This run uses the IHP SG13G2 PDK with a modified .lib file. The gates' delay, capacitance and power values were changed, so the results differ from those of the original IHP SG13G2. The other PDK files (.lef, .gds, wire RC) are unchanged.

<file path="src/rtl/fir_out_buffer.sv">
// Elastic show-ahead FIFO between the FIR output and a consumer that can stall.
// Samples arriving while full are dropped and counted (sticky OVF, saturating DROP_CNT).
module fir_out_buffer #(
    parameter int NB    = 9,
    parameter int DEPTH = 8,
    parameter int CNT_W = 8
) (
    input  logic                     CLK,
    input  logic                     RST_n,
    input  logic [NB-1:0]            DIN,
    input  logic                     VIN,
    input  logic                     RDY,
    input  logic                     CLR_OVF,
    output logic [NB-1:0]            DOUT,
    output logic                     VOUT,
    output logic [$clog2(DEPTH):0]   LEVEL,
    output logic                     OVF,
    output logic [CNT_W-1:0]         DROP_CNT
);

    localparam int AW = $clog2(DEPTH);
    localparam logic [AW:0]      FULL_LVL = (AW+1)'(DEPTH);
    localparam logic [AW-1:0]    PTR_ONE  = AW'(1);
    localparam logic [CNT_W-1:0] CNT_MAX  = '1;
    localparam logic [CNT_W-1:0] CNT_ONE  = CNT_W'(1);

    logic [NB-1:0]    mem_q [DEPTH];
    logic [AW-1:0]    wr_ptr_q, wr_ptr_d;
    logic [AW-1:0]    rd_ptr_q, rd_ptr_d;
    logic [AW:0]      level_q, level_d;
    logic             ovf_q, ovf_d;
    logic [CNT_W-1:0] drop_cnt_q, drop_cnt_d;

    logic empty, full, pop, push, drop;

    always_comb begin
        empty = (level_q == '0);
        full  = (level_q == FULL_LVL);
        pop   = !empty && RDY;
        // A pop in the same cycle frees a slot, so a full buffer still accepts.
        push  = VIN && (!full || pop);
        drop  = VIN && full && !pop;
    end

    always_comb begin
        wr_ptr_d   = wr_ptr_q;
        rd_ptr_d   = rd_ptr_q;
        level_d    = level_q;
        ovf_d      = ovf_q;
        drop_cnt_d = drop_cnt_q;

        if (push) wr_ptr_d = wr_ptr_q + PTR_ONE;
        if (pop)  rd_ptr_d = rd_ptr_q + PTR_ONE;
        level_d = level_q + {{AW{1'b0}}, push} - {{AW{1'b0}}, pop};

        // A drop coinciding with a clear restarts the count at one.
        if (drop) begin
            ovf_d = 1'b1;
            if (CLR_OVF)                  drop_cnt_d = CNT_ONE;
            else if (drop_cnt_q != CNT_MAX) drop_cnt_d = drop_cnt_q + CNT_ONE;
        end else if (CLR_OVF) begin
            ovf_d      = 1'b0;
            drop_cnt_d = '0;
        end
    end

    always_ff @(posedge CLK) begin
        if (!RST_n) begin
            wr_ptr_q   <= '0;
            rd_ptr_q   <= '0;
            level_q    <= '0;
            ovf_q      <= 1'b0;
            drop_cnt_q <= '0;
        end else begin
            wr_ptr_q   <= wr_ptr_d;
            rd_ptr_q   <= rd_ptr_d;
            level_q    <= level_d;
            ovf_q      <= ovf_d;
            drop_cnt_q <= drop_cnt_d;
        end
    end

    always_ff @(posedge CLK) begin
        if (RST_n && push) mem_q[wr_ptr_q] <= DIN;
    end

    assign VOUT     = !empty;
    assign DOUT     = empty ? '0 : mem_q[rd_ptr_q];
    assign LEVEL    = level_q;
    assign OVF      = ovf_q;
    assign DROP_CNT = drop_cnt_q;

endmodule

</file>
<file path="config.mk">
export PLATFORM = ihp-sg13g2
export DESIGN_NAME = fir_out_buffer
export DESIGN_NICKNAME = d
export VERILOG_FILES = /design/src/rtl/fir_out_buffer.sv
export SDC_FILE = /design/constraint.sdc
export NUM_CORES = 1
export LEC_CHECK = 0
export ABC_CLOCK_PERIOD_IN_PS = 800
export BUFFER_PORTS_ARGS = -buffer_cell sg13g2_buf_2
export CAP_MARGIN = 30
export CORE_AREA = 17 17 156 159
export DETAILED_ROUTE_END_ITERATION = 6
export DIE_AREA = 0 0 173 176
export HOLD_SLACK_MARGIN = 0.05
export LIB_FILES = /design/modified/sg13g2_stdcell_typ_1p20V_25C.lib
export PLACE_DENSITY = 0.66
export SLEW_MARGIN = 20
export SYNTH_ARGS = -nofsm -noshare
export SYNTH_HDL_FRONTEND = slang
export SYNTH_SLANG_ARGS = --single-unit
</file>
<file path="constraint.sdc">
create_clock -name CLK -period 0.8 [get_ports CLK]
set_input_delay 0.04 -clock CLK [delete_from_list [all_inputs] [get_ports CLK]]
set_output_delay 0.04 -clock CLK [all_outputs]
set_load 0.02 [all_outputs]
</file>
<file path="ihp-sg13g2_excerpts/config.mk">
# From ihp-sg13g2/config.mk (excerpt)
# A value set with ?= is a default, which the design's own settings replace.
export DONT_USE_CELLS += \
sg13g2_lgcp_1 \
sg13g2_sighold \
sg13g2_slgcp_1 \
sg13g2_dfrbp_2
export IO_PLACER_V ?= Metal2
export IO_PLACER_H ?= Metal3
export MIN_ROUTING_LAYER    ?= Metal2
export MAX_ROUTING_LAYER    ?= Metal5
</file>
<file path="ihp-sg13g2_excerpts/tech.lef">
# From ihp-sg13g2/lef/sg13g2_tech.lef (excerpt)
LAYER Metal2
  TYPE ROUTING ;
  DIRECTION VERTICAL ;
  PITCH 0.48 ;
  WIDTH 0.20 ;
END Metal2
LAYER Metal3
  TYPE ROUTING ;
  DIRECTION HORIZONTAL ;
  PITCH 0.42 ;
  WIDTH 0.20 ;
END Metal3
LAYER Metal4
  TYPE ROUTING ;
  DIRECTION VERTICAL ;
  PITCH 0.48 ;
  WIDTH 0.20 ;
END Metal4
LAYER Metal5
  TYPE ROUTING ;
  DIRECTION HORIZONTAL ;
  PITCH 0.42 ;
  WIDTH 0.20 ;
END Metal5
# From ihp-sg13g2/lef/sg13g2_stdcell.lef (excerpt)
SITE CoreSite
  CLASS CORE ;
  SIZE 0.48 BY 3.78 ;
END CoreSite
</file>
<file path="ihp-sg13g2_excerpts/setRC.tcl">
# From ihp-sg13g2/setRC.tcl (excerpt)
# kohm/um and pF/um, for estimates until the routed wires are extracted.
set_layer_rc -layer Metal2 -resistance 2.53519E-03 -capacitance 1.69121E-04
set_layer_rc -layer Metal3 -resistance 1.54329E-03 -capacitance 1.82832E-04
set_layer_rc -layer Metal4 -resistance 6.31424E-04 -capacitance 1.66454E-04
set_layer_rc -layer Metal5 -resistance 6.84051E-04 -capacitance 8.57431E-05
set_wire_rc -signal -resistance 2.07259E-03 -capacitance 1.73072E-04
set_wire_rc -clock -resistance 2.48603E-03 -capacitance 1.44812E-04
</file>
<file path="ihp-sg13g2_excerpts/modified/cells.lib">
/* modified .lib (not the original values) */
/* Excerpt of the modified library that the flow read. Cells: for some kinds of gate, the type with
   the most total area after synthesis of the first run. Some cells of the worst setup path after
   synthesis of the first run are included. Delay tables are given for some arcs of that path, cut
   to the rows and columns near its slews and loads. Of an arc's conditions, only those that set its
   delay on the path are kept. Further tables are examples, with their first few index points only.
   Other cells, attributes and tables are omitted. */
/* /design/modified/sg13g2_stdcell_typ_1p20V_25C.lib (modified) */
library (sg13g2_stdcell_typ_1p20V_25C) {
  delay_model : table_lookup;
  capacitive_load_unit (1,pf);
  leakage_power_unit : "1pW";
  time_unit : "1ns";
  voltage_unit : "1V";
  nom_voltage : 1.2;
  power_lut_template (POWER_7x7ds1) {
    variable_1 : input_transition_time;
    variable_2 : total_output_net_capacitance;
  }
  lu_table_template (TIMING_DELAY_7x7ds1) {
    variable_1 : input_net_transition;
    variable_2 : total_output_net_capacitance;
  }
  power_lut_template (passive_POWER_7x1ds1) {
    variable_1 : input_transition_time;
  }
  cell (sg13g2_a21oi_1) {
    area : 9.072;
    cell_leakage_power : 128.214;
    pin (Y) {
      direction : "output";
      function : "!((A1*A2)+B1)";
      timing () {
        related_pin : "A1";
        timing_sense : negative_unate;
        timing_type : combinational;
        cell_rise (TIMING_DELAY_7x7ds1) {
          index_1 ("0.0186, 0.0966");
          index_2 ("0.001, 0.0234, 0.039");
          values ( \
            "0.0314298, 0.119731, 0.180053", \
            "0.048674, 0.141479, 0.202085" \
          );
        }
      }
    }
    pin (A1) {
      direction : "input";
      capacitance : 0.00286322;
    }
    pin (A2) {
      direction : "input";
      capacitance : 0.00289702;
    }
    pin (B1) {
      direction : "input";
      capacitance : 0.00273438;
    }
  }
  cell (sg13g2_and4_1) {
    area : 14.5152;
    cell_leakage_power : 123.046;
    pin (X) {
      direction : "output";
      function : "(A*B*C*D)";
      timing () {
        related_pin : "A";
        timing_sense : positive_unate;
        timing_type : combinational;
        cell_rise (TIMING_DELAY_7x7ds1) {
          index_1 ("0.0186, 0.0966");
          index_2 ("0.001, 0.0234");
          values ( \
            "0.0750968, 0.129789", \
            "0.0949476, 0.150093" \
          );
        }
      }
    }
    pin (A) {
      direction : "input";
      capacitance : 0.00184842;
    }
    pin (B) {
      direction : "input";
      capacitance : 0.00194672;
    }
    pin (C) {
      direction : "input";
      capacitance : 0.00194313;
    }
    pin (D) {
      direction : "input";
      capacitance : 0.00194934;
    }
  }
  cell (sg13g2_buf_8) {
    area : 23.5872;
    cell_leakage_power : 547.225;
    pin (X) {
      direction : "output";
      function : "A";
      timing () {
        related_pin : "A";
        timing_sense : positive_unate;
        timing_type : combinational;
        cell_fall (TIMING_DELAY_7x7ds1) {
          index_1 ("0.0186, 0.0966");
          index_2 ("0.001, 0.1872");
          values ( \
            "0.0611496, 0.124726", \
            "0.0971921, 0.161942" \
          );
        }
      }
      internal_power () {
        related_pin : "A";
        rise_power (POWER_7x7ds1) {
          index_1 ("0.0186, 0.0966");
          index_2 ("0.001, 0.1872");
          values ( \
            "0.0413347, 0.0460621", \
            "0.0405205, 0.0437917" \
          );
        }
      }
    }
    pin (A) {
      direction : "input";
      capacitance : 0.00830881;
    }
  }
  cell (sg13g2_dfrbpq_1) {
    area : 48.9888;
    cell_leakage_power : 500.306;
    pin (Q) {
      direction : "output";
      function : "IQ";
      timing () {
        related_pin : "CLK";
        timing_sense : non_unate;
        timing_type : rising_edge;
        cell_fall (TIMING_DELAY_7x7ds1) {
          index_1 ("0.0186, 0.0966");
          index_2 ("0.001, 0.0234, 0.039");
          values ( \
            "0.106457, 0.144291, 0.168174", \
            "0.132407, 0.170329, 0.194306" \
          );
        }
      }
    }
    pin (CLK) {
      direction : "input";
      capacitance : 0.00224344;
      internal_power () {
        rise_power (passive_POWER_7x1ds1) {
          index_1 ("0.0186, 0.0966");
          values ( \
            "0.0106049, 0.0102341" \
          );
        }
      }
    }
    pin (D) {
      direction : "input";
      capacitance : 0.00114989;
    }
    pin (RESET_B) {
      direction : "input";
      capacitance : 0.00412019;
    }
    ff (IQ,IQN) {
      clear : "RESET_B'";
      clocked_on : "CLK";
      next_state : "D";
    }
  }
  cell (sg13g2_inv_1) {
    area : 5.4432;
    cell_leakage_power : 75.6038;
    pin (Y) {
      direction : "output";
      function : "!(A)";
      timing () {
        related_pin : "A";
        timing_sense : negative_unate;
        timing_type : combinational;
        cell_rise (TIMING_DELAY_7x7ds1) {
          index_1 ("0.0186, 0.0966");
          index_2 ("0.001, 0.0234, 0.039");
          values ( \
            "0.0170687, 0.0704644, 0.106354", \
            "0.0330617, 0.105725, 0.143044" \
          );
        }
      }
    }
    pin (A) {
      direction : "input";
      capacitance : 0.00321154;
    }
  }
  cell (sg13g2_mux2_1) {
    area : 18.144;
    cell_leakage_power : 256.193;
    pin (X) {
      direction : "output";
      function : "(!S*A0)+(S*A1)";
      timing () {
        related_pin : "S";
        timing_sense : negative_unate;
        timing_type : combinational;
        when : "(A0 * !A1)";
        cell_fall (TIMING_DELAY_7x7ds1) {
          index_1 ("0.0186, 0.0966");
          index_2 ("0.001, 0.0234");
          values ( \
            "0.0914806, 0.135091", \
            "0.113515, 0.157078" \
          );
        }
      }
      internal_power () {
        related_pin : "S";
        rise_power (POWER_7x7ds1) {
          index_1 ("0.0186, 0.0966");
          index_2 ("0.001, 0.0234, 0.039");
          values ( \
            "0.00635374, 0.00662016, 0.00663941", \
            "0.0062898, 0.00654271, 0.00658359" \
          );
        }
      }
    }
    pin (A0) {
      direction : "input";
      capacitance : 0.00230786;
    }
    pin (A1) {
      direction : "input";
      capacitance : 0.00239423;
    }
    pin (S) {
      direction : "input";
      capacitance : 0.00419176;
    }
  }
  cell (sg13g2_nand2_1) {
    area : 7.2576;
    cell_leakage_power : 113.744;
    pin (Y) {
      direction : "output";
      function : "!(A*B)";
      timing () {
        related_pin : "A";
        timing_sense : negative_unate;
        timing_type : combinational;
        cell_rise (TIMING_DELAY_7x7ds1) {
          index_1 ("0.0186, 0.0966, 0.174");
          index_2 ("0.001, 0.0234");
          values ( \
            "0.0131764, 0.050379", \
            "0.0253492, 0.0751175", \
            "0.031424, 0.0947186" \
          );
        }
      }
    }
    pin (A) {
      direction : "input";
      capacitance : 0.00320338;
    }
    pin (B) {
      direction : "input";
      capacitance : 0.00330571;
    }
  }
  cell (sg13g2_nor3_1) {
    area : 9.072;
    cell_leakage_power : 68.4606;
    pin (Y) {
      direction : "output";
      function : "!(A+B+C)";
    }
    pin (A) {
      direction : "input";
      capacitance : 0.00301098;
    }
    pin (B) {
      direction : "input";
      capacitance : 0.00302226;
    }
    pin (C) {
      direction : "input";
      capacitance : 0.00289876;
    }
  }
  cell (sg13g2_nor3_2) {
    area : 16.3296;
    pin (Y) {
      direction : "output";
      function : "!(A+B+C)";
      timing () {
        related_pin : "B";
        timing_sense : negative_unate;
        timing_type : combinational;
        cell_rise (TIMING_DELAY_7x7ds1) {
          index_1 ("0.0186, 0.0966");
          index_2 ("0.001, 0.0468");
          values ( \
            "0.0336427, 0.140085", \
            "0.0464067, 0.155214" \
          );
        }
      }
    }
    pin (A) {
      direction : "input";
      capacitance : 0.00575969;
    }
    pin (B) {
      direction : "input";
      capacitance : 0.0057518;
    }
    pin (C) {
      direction : "input";
      capacitance : 0.00557185;
    }
  }
  cell (sg13g2_o21ai_1) {
    area : 9.072;
    cell_leakage_power : 121.574;
    pin (Y) {
      direction : "output";
      function : "!((A1+A2)*B1)";
      timing () {
        related_pin : "A1";
        timing_sense : negative_unate;
        timing_type : combinational;
        cell_rise (TIMING_DELAY_7x7ds1) {
          index_1 ("0.0186, 0.0966, 0.174");
          index_2 ("0.001, 0.0234, 0.039");
          values ( \
            "0.05481, 0.183374, 0.271407", \
            "0.0781856, 0.209946, 0.298211", \
            "0.0933849, 0.232687, 0.321275" \
          );
        }
      }
    }
    pin (A1) {
      direction : "input";
      capacitance : 0.00306811;
    }
    pin (A2) {
      direction : "input";
      capacitance : 0.00303995;
    }
    pin (B1) {
      direction : "input";
      capacitance : 0.00292076;
    }
  }
  cell (sg13g2_or4_1) {
    area : 14.5152;
    cell_leakage_power : 98.0461;
    pin (X) {
      direction : "output";
      function : "(A+B+C+D)";
      timing () {
        related_pin : "C";
        timing_sense : positive_unate;
        timing_type : combinational;
        cell_rise (TIMING_DELAY_7x7ds1) {
          index_1 ("0.0186, 0.0966");
          index_2 ("0.001, 0.0234, 0.039");
          values ( \
            "0.0417207, 0.0859643, 0.114786", \
            "0.0678275, 0.112529, 0.141363" \
          );
        }
      }
    }
    pin (A) {
      direction : "input";
      capacitance : 0.00284664;
    }
    pin (B) {
      direction : "input";
      capacitance : 0.00274687;
    }
    pin (C) {
      direction : "input";
      capacitance : 0.00271083;
    }
    pin (D) {
      direction : "input";
      capacitance : 0.00262052;
    }
  }
  cell (sg13g2_tiehi) {
    area : 7.2576;
    cell_leakage_power : 81.8732;
    pin (L_HI) {
      direction : "output";
      function : "1";
    }
  }
  cell (sg13g2_xor2_1) {
    area : 14.5152;
    cell_leakage_power : 162.639;
    pin (X) {
      direction : "output";
      function : "(A^B)";
      timing () {
        related_pin : "A";
        timing_sense : non_unate;
        timing_type : combinational;
        cell_rise (TIMING_DELAY_7x7ds1) {
          index_1 ("0.0186, 0.0966, 0.174");
          index_2 ("0.001, 0.0234, 0.039");
          values ( \
            "0.0317121, 0.10296, 0.151758", \
            "0.0471634, 0.120834, 0.169791", \
            "0.056619, 0.13588, 0.185246" \
          );
        }
      }
    }
    pin (A) {
      direction : "input";
      capacitance : 0.00511329;
    }
    pin (B) {
      direction : "input";
      capacitance : 0.00457069;
    }
  }
}
</file>
# results with the modified .lib
### After elaboration in Yosys (flattened, before gate mapping)

Memory sizes are Yosys's and may differ from the RTL's. A register that Yosys moved wholly into a read port is not among the register bits.
Cells that the tools add are included.

| word-level totals | value |
|---|---|
| bits in registers | 19 |
| bits in writable memories | 72 |
| input bits | 14 |
| word-level logic and storage cells | 37 |
| memories kept | 1 |

| cells by class | value |
|---|---|
| add/subtract/negate cells | 5 |
| eq/ne operators | 2 |
| mux-type cells | 11 |
| reductions and logical operators | 13 |

Memories:

| memory | depth | bits a word | read ports | clocked after memory_dff | wr ports | line | text |
|---|---|---|---|---|---|---|---|
| mem_q | 8 | 9 | 1 | 1 | 1 | 27 | `logic [NB-1:0] mem_q [DEPTH];` |

Operator list:

| kind | count |
|---|---|
| $mux 8 | 4 |
| $mux 9 | 1 |
| $add 8x1->8 const B | 1 |
| $ne 8x8->1 const B | 1 |
| $add 3x1->3 const B | 2 |
| $mux 3 | 2 |
| $logic_and 1x1->1 | 5 |
| $add 4x1->4 | 1 |
| $eq 4x4->1 const B | 1 |
| $logic_not 4->1 | 1 |
| $mux 1 | 4 |
| $reduce_bool 2->1 | 2 |
| $sub 4x1->4 | 1 |
| $logic_not 1->1 | 3 |
| $reduce_and 2->1 | 1 |
| $logic_or 1x1->1 | 1 |

### Depth between registers and ports, before layout

Gate-level depths: netlist of the first run.

| depth | value |
|---|---|
| word-level depth | 8 |
| mapped depth | 8 |
| depth with buffers taken out | 6 |

### Worst setup path before layout of the first run

No wires, ideal clock.

| path | value |
|---|---|
| kind | register to register |
| start | reg level_q[2] (netlist: LEVEL[2]) |
| end | mem mem_q[5][0] |
| library setup time | 0.081 ns |
| arrival time | 0.650 ns |
| path slack | 0.069 ns |
| stages on the path, launching flop included | 7 |
| clock period less this slack | 0.731 ns |
| cells stage by stage | dfrbpq_1 > buf_8 > or2_2 > nor3_2 > or4_1 > buf_8 > mux2_1 |

| on the way | value |
|---|---|
| word-level cells in the longest chain between the ends | 8 |
| elaborated cells on any way between the ends | 10 |
| classes of those cells | 1 x eq/ne; 2 x mux; 7 x reduce/logical |

Ends and longest elaborated chain:

| item | line | text |
|---|---|---|
| start: declaration | 30 | `logic [AW:0] level_q, level_d;` |
| start signal: assignment | 77 | `level_q <= level_d;` |
| $logic_not 4->1 | 37 | `empty = (level_q == '0);` |
| $logic_not 1->1 | 39 | `pop = !empty && RDY;` |
| $logic_and 1x1->1 | 39 |  |
| $logic_or 1x1->1 * | 41 | `push = VIN && (!full \|\| pop);` |
| $logic_and 1x1->1 * | 41 |  |
| $logic_and 1x1->1 * | 84 | `if (RST_n && push) mem_q[wr_ptr_q] <= DIN;` |
| $mux 1 * | 84 |  |
| $mux 1 (implied by the code) * | 84 |  |
| end: declaration | 27 |  |

Mark *: on every way between the ends. The rest lies on a longest branch, timed or not.

### Cells and area after synthesis of the first run, for the excerpt's cell types

Cells by type:

| library cell | count | area (um^2) |
|---|---|---|
| dfrbpq_1 | 94 | 4,604.9 |
| mux2_1 | 72 | 1,306.4 |
| buf_8 | 17 | 401.0 |
| a21oi_1 | 26 | 235.9 |
| nand2_1 | 17 | 123.4 |
| o21ai_1 | 10 | 90.7 |
| nor3_1 | 8 | 72.6 |
| and4_1 | 3 | 43.5 |
| inv_1 | 6 | 32.7 |
| nor3_2 | 2 | 32.7 |
| or4_1 | 2 | 29.0 |
| xor2_1 | 2 | 29.0 |
| tiehi | 1 | 7.3 |
| types not in the excerpt (22) | 97 | 1,458.8 |
| all cells | 357 | 8,467.8 |

### Slew, load and delay along the worst setup path after synthesis of the first run

No wires, ideal clock.

| launch | value |
|---|---|
| kind | register to register |
| clock arrival at the launching flip-flop | 0.0000 ns |

Arcs:

| library cell | pins | edges | input transition (ns) | output load (pF) | arc delay (ns) | arrival at the output (ns) |
|---|---|---|---|---|---|---|
| dfrbpq_1 | CLK -> Q | rise -> fall | 0.0000 | 0.0282 | 0.1454 | 0.1454 |
| buf_8 | A -> X | fall -> fall | 0.0641 | 0.0233 | 0.0898 | 0.2352 |
| or2_2 | A -> X | fall -> fall | 0.0250 | 0.0118 | 0.0935 | 0.3287 |
| nor3_2 | B -> Y | fall -> rise | 0.0305 | 0.0179 | 0.0750 | 0.4038 |
| or4_1 | C -> X | rise -> rise | 0.0772 | 0.0084 | 0.0762 | 0.4799 |
| buf_8 | A -> X | rise -> rise | 0.0315 | 0.0381 | 0.0744 | 0.5543 |
| mux2_1 | S -> X | rise -> fall | 0.0318 | 0.0012 | 0.0955 | 0.6498 |

| at the end point | value |
|---|---|
| arrival time | 0.6498 ns |
| data required time | 0.7187 ns |
| path slack | 0.0688 ns |

# results with the modified .lib
==> results of run 1 <==
-- power groups by stage --
stage	clock, mW	combinational [mW]	sequential, mW
2_1_floorplan	0	0.742	6.85
3_3_place_gp	0	0.913	6.93
3_5_place_dp	0	0.936	6.94
4_1_cts	4.76	1.10	6.89
5_1_grt	4.92	1.23	6.93
6_report	4.70	1.13	6.88
-- synth_stat cells (4+ instances only) --
| cell type | count |
|---|---|
| a21oi_1 | 26 |
| and2_1 | 4 |
| buf_1 | 11 |
| buf_2 | 5 |
| buf_8 | 17 |
| dfrbpq_1 | 94 |
| inv_1 | 6 |
| mux2_1 | 72 |
| mux4_1 | 18 |
| nand2_1 | 17 |
| nand2b_1 | 13 |
| nand3_1 | 10 |
| nand3b_1 | 4 |
| nand4_1 | 7 |
| nor2_1 | 4 |
| nor3_1 | 8 |
| o21ai_1 | 10 |
-- state kept, by name, summed over array words and instances, names as in the netlist, named ones only --
name	cells
wr_ptr_q	3
OVF	1
mem_q	72
LEVEL	4
rd_ptr_q	3
DROP_CNT	8
-- layout by cell type, fill, tap and decap left out, drive strengths merged, types with 5 or more instances in the layout --
master | Yosys | layout
inv | 8 | 8
nand2 | 17 | 17
nor2 | 6 | 6
nand3 | 10 | 10
tiehi | 1 | 94
nor3 | 10 | 10
mux4 | 18 | 18
dlygate4sd3 | 0 | 19
buf | 35 | 89
nor2b | 5 | 5
nand4 | 7 | 7
a21oi | 26 | 26
mux2 | 72 | 72
nand2b | 14 | 14
o21ai | 10 | 10
dfrbpq | 94 | 94
-- final timing paths --
kind / from / end / slack, ns / depth (start not counted)
setup reg to reg: wr_ptr_q[1]$_SDFFE_PN0P_ / mem_q[6][6]$_DFFE_PP_ / 0.06 / 5
hold / removal: RDY / register / 0.07 / 5
hold reg to reg: DROP_CNT[5]$_SDFFE_PN0P_ / DROP_CNT[5]$_SDFFE_PN0P_ / 0.19 / 2
setup / recovery: register / DOUT[0] / -0.09 / 5
-- kinds of logic (layout without fill, tap and decap cells) --
kind of cell	Yosys count	in the layout
other	1	94
AND/OR/NAND/NOR	88	88
XOR/XNOR	3	3
multiplexers	90	90
buffers and inverters	43	117
flip-flops	94	94
AO/OA/AOI/OAI	38	38
-- what timing repair did --
action,4_1_cts,5_1_grt
setup buffers,2,1
endpoints found under the hold margin,89,7
setup endpoints to repair,9,62
pin swaps,2,3
hold buffers,16,5
gates resized for setup,21,9
-- worst reg2reg max path, delay by kind of cell (launching register included) --
kind,cells,stage delay (ns)
buf+inv,2,0.20
simple gates,2,0.21
mux,1,0.09
flops,1,0.16
-- routing by layer --
layer | vias up | routed length (microns) | track usage (%)
Metal1 | 1613 | - | -
Metal2 | 1402 | 7740 | 16.9
Metal3 | 52 | 6430 | 10.5
Metal4 | 0 | 259 | 0
Metal5 | - | 0 | 0
-- final cells by class --
cell class	count	area, sq um	share of cell area [%]
flip-flops and latches	94	4610	43.3
multi-input cells	219	3290	30.9
repair buffers	90	1250	11.8
clock buffers	19	767	7.20
tie cells	94	682	6.40
inverters	8	47.2	0.443
==> impl_metrics.yaml, run 1 <==
status:
  status: "finished, violations left"
  violations: "max-fanout violations, negative setup slack"
logic_synthesis:
  syn_inst: 357
  ys_ff_latch: 94
  synth_mux_area_share_pct: 23.5
  synth_comb_area_leader: "multiplexers"
  ys_warn_count: 1
  synthSimpleGateAreaFrac_pct: 10.2
  synth_compound_area_share_pct: 4.20
  synth-xor-area-share_pct: 0.514
  synthFlopType: "dfrbpq_1"
  yosysTopAreaCell: "dfrbpq_1"
  yosys-top-cells-area: "dfrbpq_1 54%, mux2_1 15%, mux4_1 8.1%, buf_8 4.7%, a21oi_1 2.8%"
  synth_cell_types: 35
  seq_area_frac_synth_pct: 54.4
  syn_area_per_cell_sq_um: 23.7
  syn_area_sq_um: 8470
  yosysTopAreaCellShare_pct: 54.4
pwr:
  internal-power_mw: 10.7
  power_mw: 12.7
  ir_worst_vdd_mv: 19.7
  p_clk_share_pct: 37.0
  seqPwrFrac_pct: 54.2
  power.net_switching_mw: 1.96
  p_per_area_nw_per_um2: 1190
  p_comb_share_pct: 8.9
  switching_share_pct: 15.5
  p_leak_nw: 819
floorplanning:
  die_h_microns: 176
  ios: 37
  taps: 0
  initial_core_util_pct: 43.6
  dieArea_sq_um: 30400
  dieWidth_microns: 173
  design.core.area_sq_um: 19400
  row_count: 37
timing:
  fin_worst_skew_ns: 0.00282
  whs_ns: 0.0741
  max_freq_ghz: 1.12
  fin_ws_ns: -0.0916
  setup_viol: 10
  relSlewSlack_pct: 93.3
  hold_viol: 0
  fin_crit_ns: 0.892
  tightest_slew_ns: 0.168
  slew_viol_final: 0
  period_share_pct: 111
  drv_fanout: 1
  tns_ns: -0.761
  rsz0062_at_grt: "yes"
finish:
  design_area_sq_um: 10700
  fin_nets: 538
  area_growth_pct: 25.8
  diodes: 0
  drive_gt1_share_pct: 19.1
  fin_util_pct: 54.9
  fill_cells: 1007
  stdcell_count: 524
setup_path:
  cpPeakStageDelay_ns: 0.15
  critPathMaxFanout: 8
  crit_chain: "buf_16, mux4_1, nand2_1, a21oi_2, buf_8"
  start_kind: "register"
  worstPathBufferInverterCount: 2
  arrival_ns: 0.85
  crit_type: "register to primary output"
  cp_data_required_time_ns: 0.76
  slowest_stage: "dfrbpq_2"
  cp-end-kind: "primary output"
  path_delay_family: "buffers and inverters"
cts:
  numCtsBuffers: 17
  clk_latency_ns: 0.28
  htree_levels: 4
  clkTransAtPathRegs_ns: 0.03
  cts_buffer_depth: 2
  clock_sinks: 94
  clock-root-buffer: "buf_8"
  cts_tree: "built"
placement:
  placed_area_sq_um: 9330
  post-place-ws_ns: 0.0239
  gp_congestion: 0.484
  hpwl_microns: 10400
  numPortBuffers: 36
  dp.cells: 482
global_routing:
  grt_overflow_total: 0
  grt_pass1_vias: 3319
  antenna_found_initial: 0
  grt_use_total_pct: 6.65
  grt_max_degree: 17
  grt_pass1_wl_microns: 22600
routing:
  vias_per_cell: 5.85
  route.detailed.drc: 0
  final_antenna_net_count: 0
  firstDrtPassIters: 4
  totalWireLength_microns: 14400
  drt_iter0_drc: 139
  vias: 3067
  wl_per_cell_microns: 27.5
run:
  cap_violations: 0
worst_hold_path:
  min_path_type: "primary input to register"
(Power assumes the default switching activity.)
==> inputs of run 2 (changes only) <==
- ABC_CLOCK_PERIOD_IN_PS: 800 -> 1100
- PLACE_DENSITY: 0.66 -> unset
- clock period: 0.8 -> 1.1 ns (I/O delays scaled with it)
# results with the modified .lib
==> impl_metrics.yaml, run 2 (same netlist as run 1, synthesis figures left out) <==
status:
  status: "finished, violations left"
  violations: "max-fanout violations"
timing:
  slew_viol_final: 0
  whs_ns: 0.194
  setup_viol: 0
  relSlewSlack_pct: 84.8
  fin_ws_ns: 0.0545
  period_share_pct: 95.0
  drv_fanout: 1
  fin_worst_skew_ns: 0.00265
  fin_crit_ns: 1.05
  rsz0062_at_grt: "no"
  hold_viol: 0
  tightest_slew_ns: 0.381
  tns_ns: 0
  max_freq_ghz: 0.956
floorplanning:
  taps: 0
  initial_core_util_pct: 43.6
  dieArea_sq_um: 30400
  dieWidth_microns: 173
  row_count: 37
  die_h_microns: 176
  ios: 37
  design.core.area_sq_um: 19400
global_routing:
  grt_max_degree: 17
  grt_use_total_pct: 6.19
  grt_pass1_vias: 3161
  grt_overflow_total: 0
  antenna_found_initial: 0
  grt_pass1_wl_microns: 21100
cts:
  clkTransAtPathRegs_ns: 0.03
  cts_tree: "built"
  cts_buffer_depth: 2
  clock_sinks: 94
  numCtsBuffers: 17
  htree_levels: 4
  clock-root-buffer: "buf_8"
  clk_latency_ns: 0.28
routing:
  totalWireLength_microns: 13300
  firstDrtPassIters: 4
  wl_metal4_microns: 139
  vias_per_cell: 5.88
  final_antenna_net_count: 0
  wl_metal2_microns: 7200
  vias: 3004
  drt_iter0_drc: 120
  dr_wl_metal3_microns: 5950
  wl_per_cell_microns: 26.0
  route.detailed.drc: 0
finish:
  fin_util_pct: 52.4
  stdcell_count: 511
  largest_reg_flops: 72
  fill_cells: 1030
  area_growth_pct: 20.0
  diodes: 0
  drive_gt1_share_pct: 14.5
  ff_latch_area_sq_um: 4600
  max_flop_register: "mem_q"
  multi_input_area_sq_um: 3250
  final_cell_mix: "94 x dfrbpq_1, 94 x tiehi, 72 x mux2_1"
  fin_nets: 525
placement:
  gp_congestion: 0.484
  hpwl_microns: 9870
  dp.cells: 475
  numPortBuffers: 36
  post-place-ws_ns: 0.108
setup_path:
  slowest_stage: "dlygate4sd3_1"
  crit_type: "primary input to register"
  cp-end-kind: "register"
  crit_chain: "dlygate4sd3_1, buf_2, buf_1, nor2b_2, nand3_1, a21oi_1, dlygate4sd3_1"
  critPathMaxFanout: 8
  start_kind: "primary input"
  worstPathBufferInverterCount: 4
  worst_path_most_repeated_cell: "dlygate4sd3_1"
  arrival_ns: 1.24
  cpPeakStageDelay_ns: 0.35
  cp_data_required_time_ns: 1.30
  path_delay_family: "buffers and inverters"
pwr:
  ir_worst_vdd_mv: 17.5
  p_per_area_nw_per_um2: 893
  p_leak_nw: 856
worst_hold_path:
  min_path_type: "register to register"
run:
  cap_violations: 0
-- run 2: worst paths after layout --
kind                            slack (ns)                     start  cells past startpoint                  endpoint
worst max-delay path                  0.05                       VIN                      7          OVF$_SDFFE_PN0P_
worst min-delay path                  0.19  DROP_CNT[5]$_SDFFE_PN0P_                      2  DROP_CNT[5]$_SDFFE_PN0P_
worst max register to register        0.16       LEVEL[2]$_SDFF_PN0_                      5     mem_q[2][3]$_DFFE_PP_
worst min register to register        0.19  DROP_CNT[5]$_SDFFE_PN0P_                      2  DROP_CNT[5]$_SDFFE_PN0P_
-- run 2: worst register-to-register path, delay by kind of cell (launching register included) --
family                 cells  stage delay, ns
and+or+nand+nor            3            0.44
muxes                      1            0.09
DFF                        1            0.18
buffers and inverters      1            0.16
-- run 2: final cells by class --
type	instances	area share, %
tie cells	94	6.71
repair buffers	77	7.93
multi-input cells	219	32.0
inverters	8	0.464
clock buffers	19	7.55
flip-flops and latches	94	45.3
-- run 2: through the flow --
stage / power (mW) / area (sq um)
3_3_place_gp: 5.68 / 9100
2_1_floorplan: 5.52 / 9140
4_1_cts: 9.12 / 10100
6_report: 9.07 / 10200
5_1_grt: 9.36 / 10200
3_5_place_dp: 5.69 / 9100
-- run 2: where the power goes --
part / switching [mW] / internal (mW)
clock network: 0.914 / 2.47
logic: 0.317 / 0.367
registers: 0.125 / 4.88
-- run 2: layer usage --
metal / up-vias / GRT usage [%] / share of wire, %
Metal2: 1372 / 15.8 / 54
Metal1: 1588 / - / -
Metal5: - / 0 / 0.053
Metal3: 42 / 9.77 / 45
Metal4: 2 / 0 / 1.0
-- run 2: repair_timing --
| item | in CTS | in global routing |
|---|---|---|
| setup buffers | 0 | 3 |
| resized for setup | 2 | 5 |
| hold buffers | 14 | 0 |
| hold endpoints to repair | 89 | 0 |
| setup endpoints to repair | 5 | 9 |
==> inputs of run 3 (changes only) <==
- CELL_PAD_IN_SITES_DETAIL_PLACEMENT: unset -> 1
- CELL_PAD_IN_SITES_GLOBAL_PLACEMENT: unset -> 1
- PLACE_DENSITY: unset -> 0.7
- SETUP_SLACK_MARGIN: unset -> 0.2
# results with the modified .lib
==> impl_metrics.yaml, run 3 (same netlist as run 1, synthesis figures left out) <==
status:
  status: "finished, violations left"
  violations: "max-fanout violations"
cts:
  numCtsBuffers: 17
  cts_buffer_depth: 2
  cts_tree: "built"
  clk_latency_ns: 0.28
  clock_sinks: 94
  htree_levels: 4
  clock-root-buffer: "buf_8"
  clkTransAtPathRegs_ns: 0.03
placement:
  dp.cells: 478
  hpwl_microns: 10700
  placed_area_sq_um: 9140
  post-place-ws_ns: 0.0391
  numPortBuffers: 36
  gp_congestion: 0.477
routing:
  wl_metal2_microns: 8840
  drt_iter0_drc: 116
  final_antenna_net_count: 0
  wl_metal4_microns: 333
  totalWireLength_microns: 15300
  dr_wl_metal3_microns: 6110
  route.detailed.drc: 0
  vias: 3040
  vias_per_cell: 5.70
  wl_per_cell_microns: 28.7
  firstDrtPassIters: 4
timing:
  tns_ns: 0
  period_share_pct: 86.8
  max_freq_ghz: 1.05
  tightest_slew_ns: 0.191
  hold_viol: 0
  fin_ws_ns: 0.145
  relSlewSlack_pct: 92.4
  setup_viol: 0
  rsz0062_at_grt: "yes"
  drv_fanout: 1
  slew_viol_final: 0
  fin_crit_ns: 0.955
  fin_worst_skew_ns: 0.00450
finish:
  fin_util_pct: 54.9
  drive_gt1_share_pct: 20.1
  final_cell_mix: "94 x tiehi, 91 x dfrbpq_1, 72 x mux2_1"
  fin_nets: 547
  max_flop_register: "mem_q"
  design_area_sq_um: 10700
  stdcell_count: 533
  final_common_cell: "tiehi"
  largest_reg_flops: 72
  fill_cells: 1156
  area_growth_pct: 25.8
  diodes: 0
global_routing:
  grt_max_degree: 17
  grt_use_total_pct: 6.99
  grt_pass1_wl_microns: 23300
  grt_overflow_total: 0
  grt_pass1_vias: 3322
  antenna_found_initial: 0
floorplanning:
  dieWidth_microns: 173
  ios: 37
  taps: 0
  row_count: 37
  initial_core_util_pct: 43.6
  die_h_microns: 176
  design.core.area_sq_um: 19400
  dieArea_sq_um: 30400
pwr:
  p_leak_nw: 751
  p_per_area_nw_per_um2: 873
  ir_worst_vdd_mv: 12.7
worst_hold_path:
  min_from: "DROP_CNT[5]$_SDFFE_PN0P_"
  min_path_cells: 2
  hold_end: "DROP_CNT[5]$_SDFFE_PN0P_"
  min_path_type: "register to register"
setup_path:
  cp_data_required_time_ns: 1.04
  timing.reg2reg.setup_slack_ns: 0.22
  critPathMaxFanout: 4
  r2r-start: "LEVEL[3]$_SDFF_PN0_"
  start_kind: "register"
  reg2regPathDepth: 9
  arrival_ns: 0.90
  crit_type: "register to primary output"
  cp-end-kind: "primary output"
run:
  cap_violations: 0
[run 3: changes by cell type in the layout (fill, tap and decap cells not counted), sizes merged]
cell / before / now
buf: 82 / 105
dlygate4sd3: 14 / 13
[run 3: metal layers]
layer | track usage [%] | vias up | share of wire, %
Metal1 | - | 1629 | -
Metal2 | 18.8 | 1368 | 58
Metal3 | 10.2 | 43 | 40
Metal4 | 0.150 | 0 | 2.2
Metal5 | 0 | - | 0
[run 3: worst max path at each step]
stage,slack [ns],from,depth (start not counted),endpoint
final,0.14,LEVEL[3]$_SDFF_PN0_,6,DOUT[4]
after CTS,0.11,LEVEL[3]$_SDFF_PN0_,6,DOUT[0]
after global routing,0.07,LEVEL[3]$_SDFF_PN0_,6,DOUT[4]
after floorplan,0.37,LEVEL[2]$_SDFF_PN0_,6,mem_q[5][0]$_DFFE_PP_
after global placement,0.04,RST_n,7,mem_q[6][5]$_DFFE_PP_
after detailed placement,0.04,RST_n,7,mem_q[6][5]$_DFFE_PP_
[run 3: per-stage QoR]
step / power (mW) / hold WS (ns)
after floorplan: 5.52 / 0.138
after global placement: 5.67 / 0.187
after detailed placement: 5.69 / 0.195
after CTS: 9.34 / 0.199
after global routing: 9.58 / 0.213
final: 9.30 / 0.195
[run 3: report_power, final]
part	total, mW	internal, mW	switching (mW)
registers	5.00	4.88	0.124
logic	0.887	0.522	0.365
clock network	3.41	2.47	0.941
total	9.30	7.87	1.43
[run 3: layout make-up]
type / count / area, sq um / share of cell area [%]
Timing Repair Buffer: 99 / 1240 / 11.7
Inverter: 8 / 47.2 / 0.443
Sequential cell: 94 / 4610 / 43.3
Tie cell: 94 / 682 / 6.40
Clock buffer: 19 / 767 / 7.20
Multi-Input combinational cell: 219 / 3310 / 31.0
[run 3: repair_timing]
action / in CTS / in global routing
resized for setup: 34 / 13
endpoints found under the hold margin: 87 / 0
cloned: 0 / 0
setup buffers: 14 / 9
hold buffers: 13 / 0
pin swaps: 6 / 3
endpoints found under the setup margin: 35 / 55
[run 3: critical path: stages, from the launching register on]
cell	delay [ns]
dfrbpq_2	0.13
buf_8	0.07
or3_2	0.12
nor2_2	0.10
buf_8	0.11
a21oi_2	0.02
buf_8	0.08
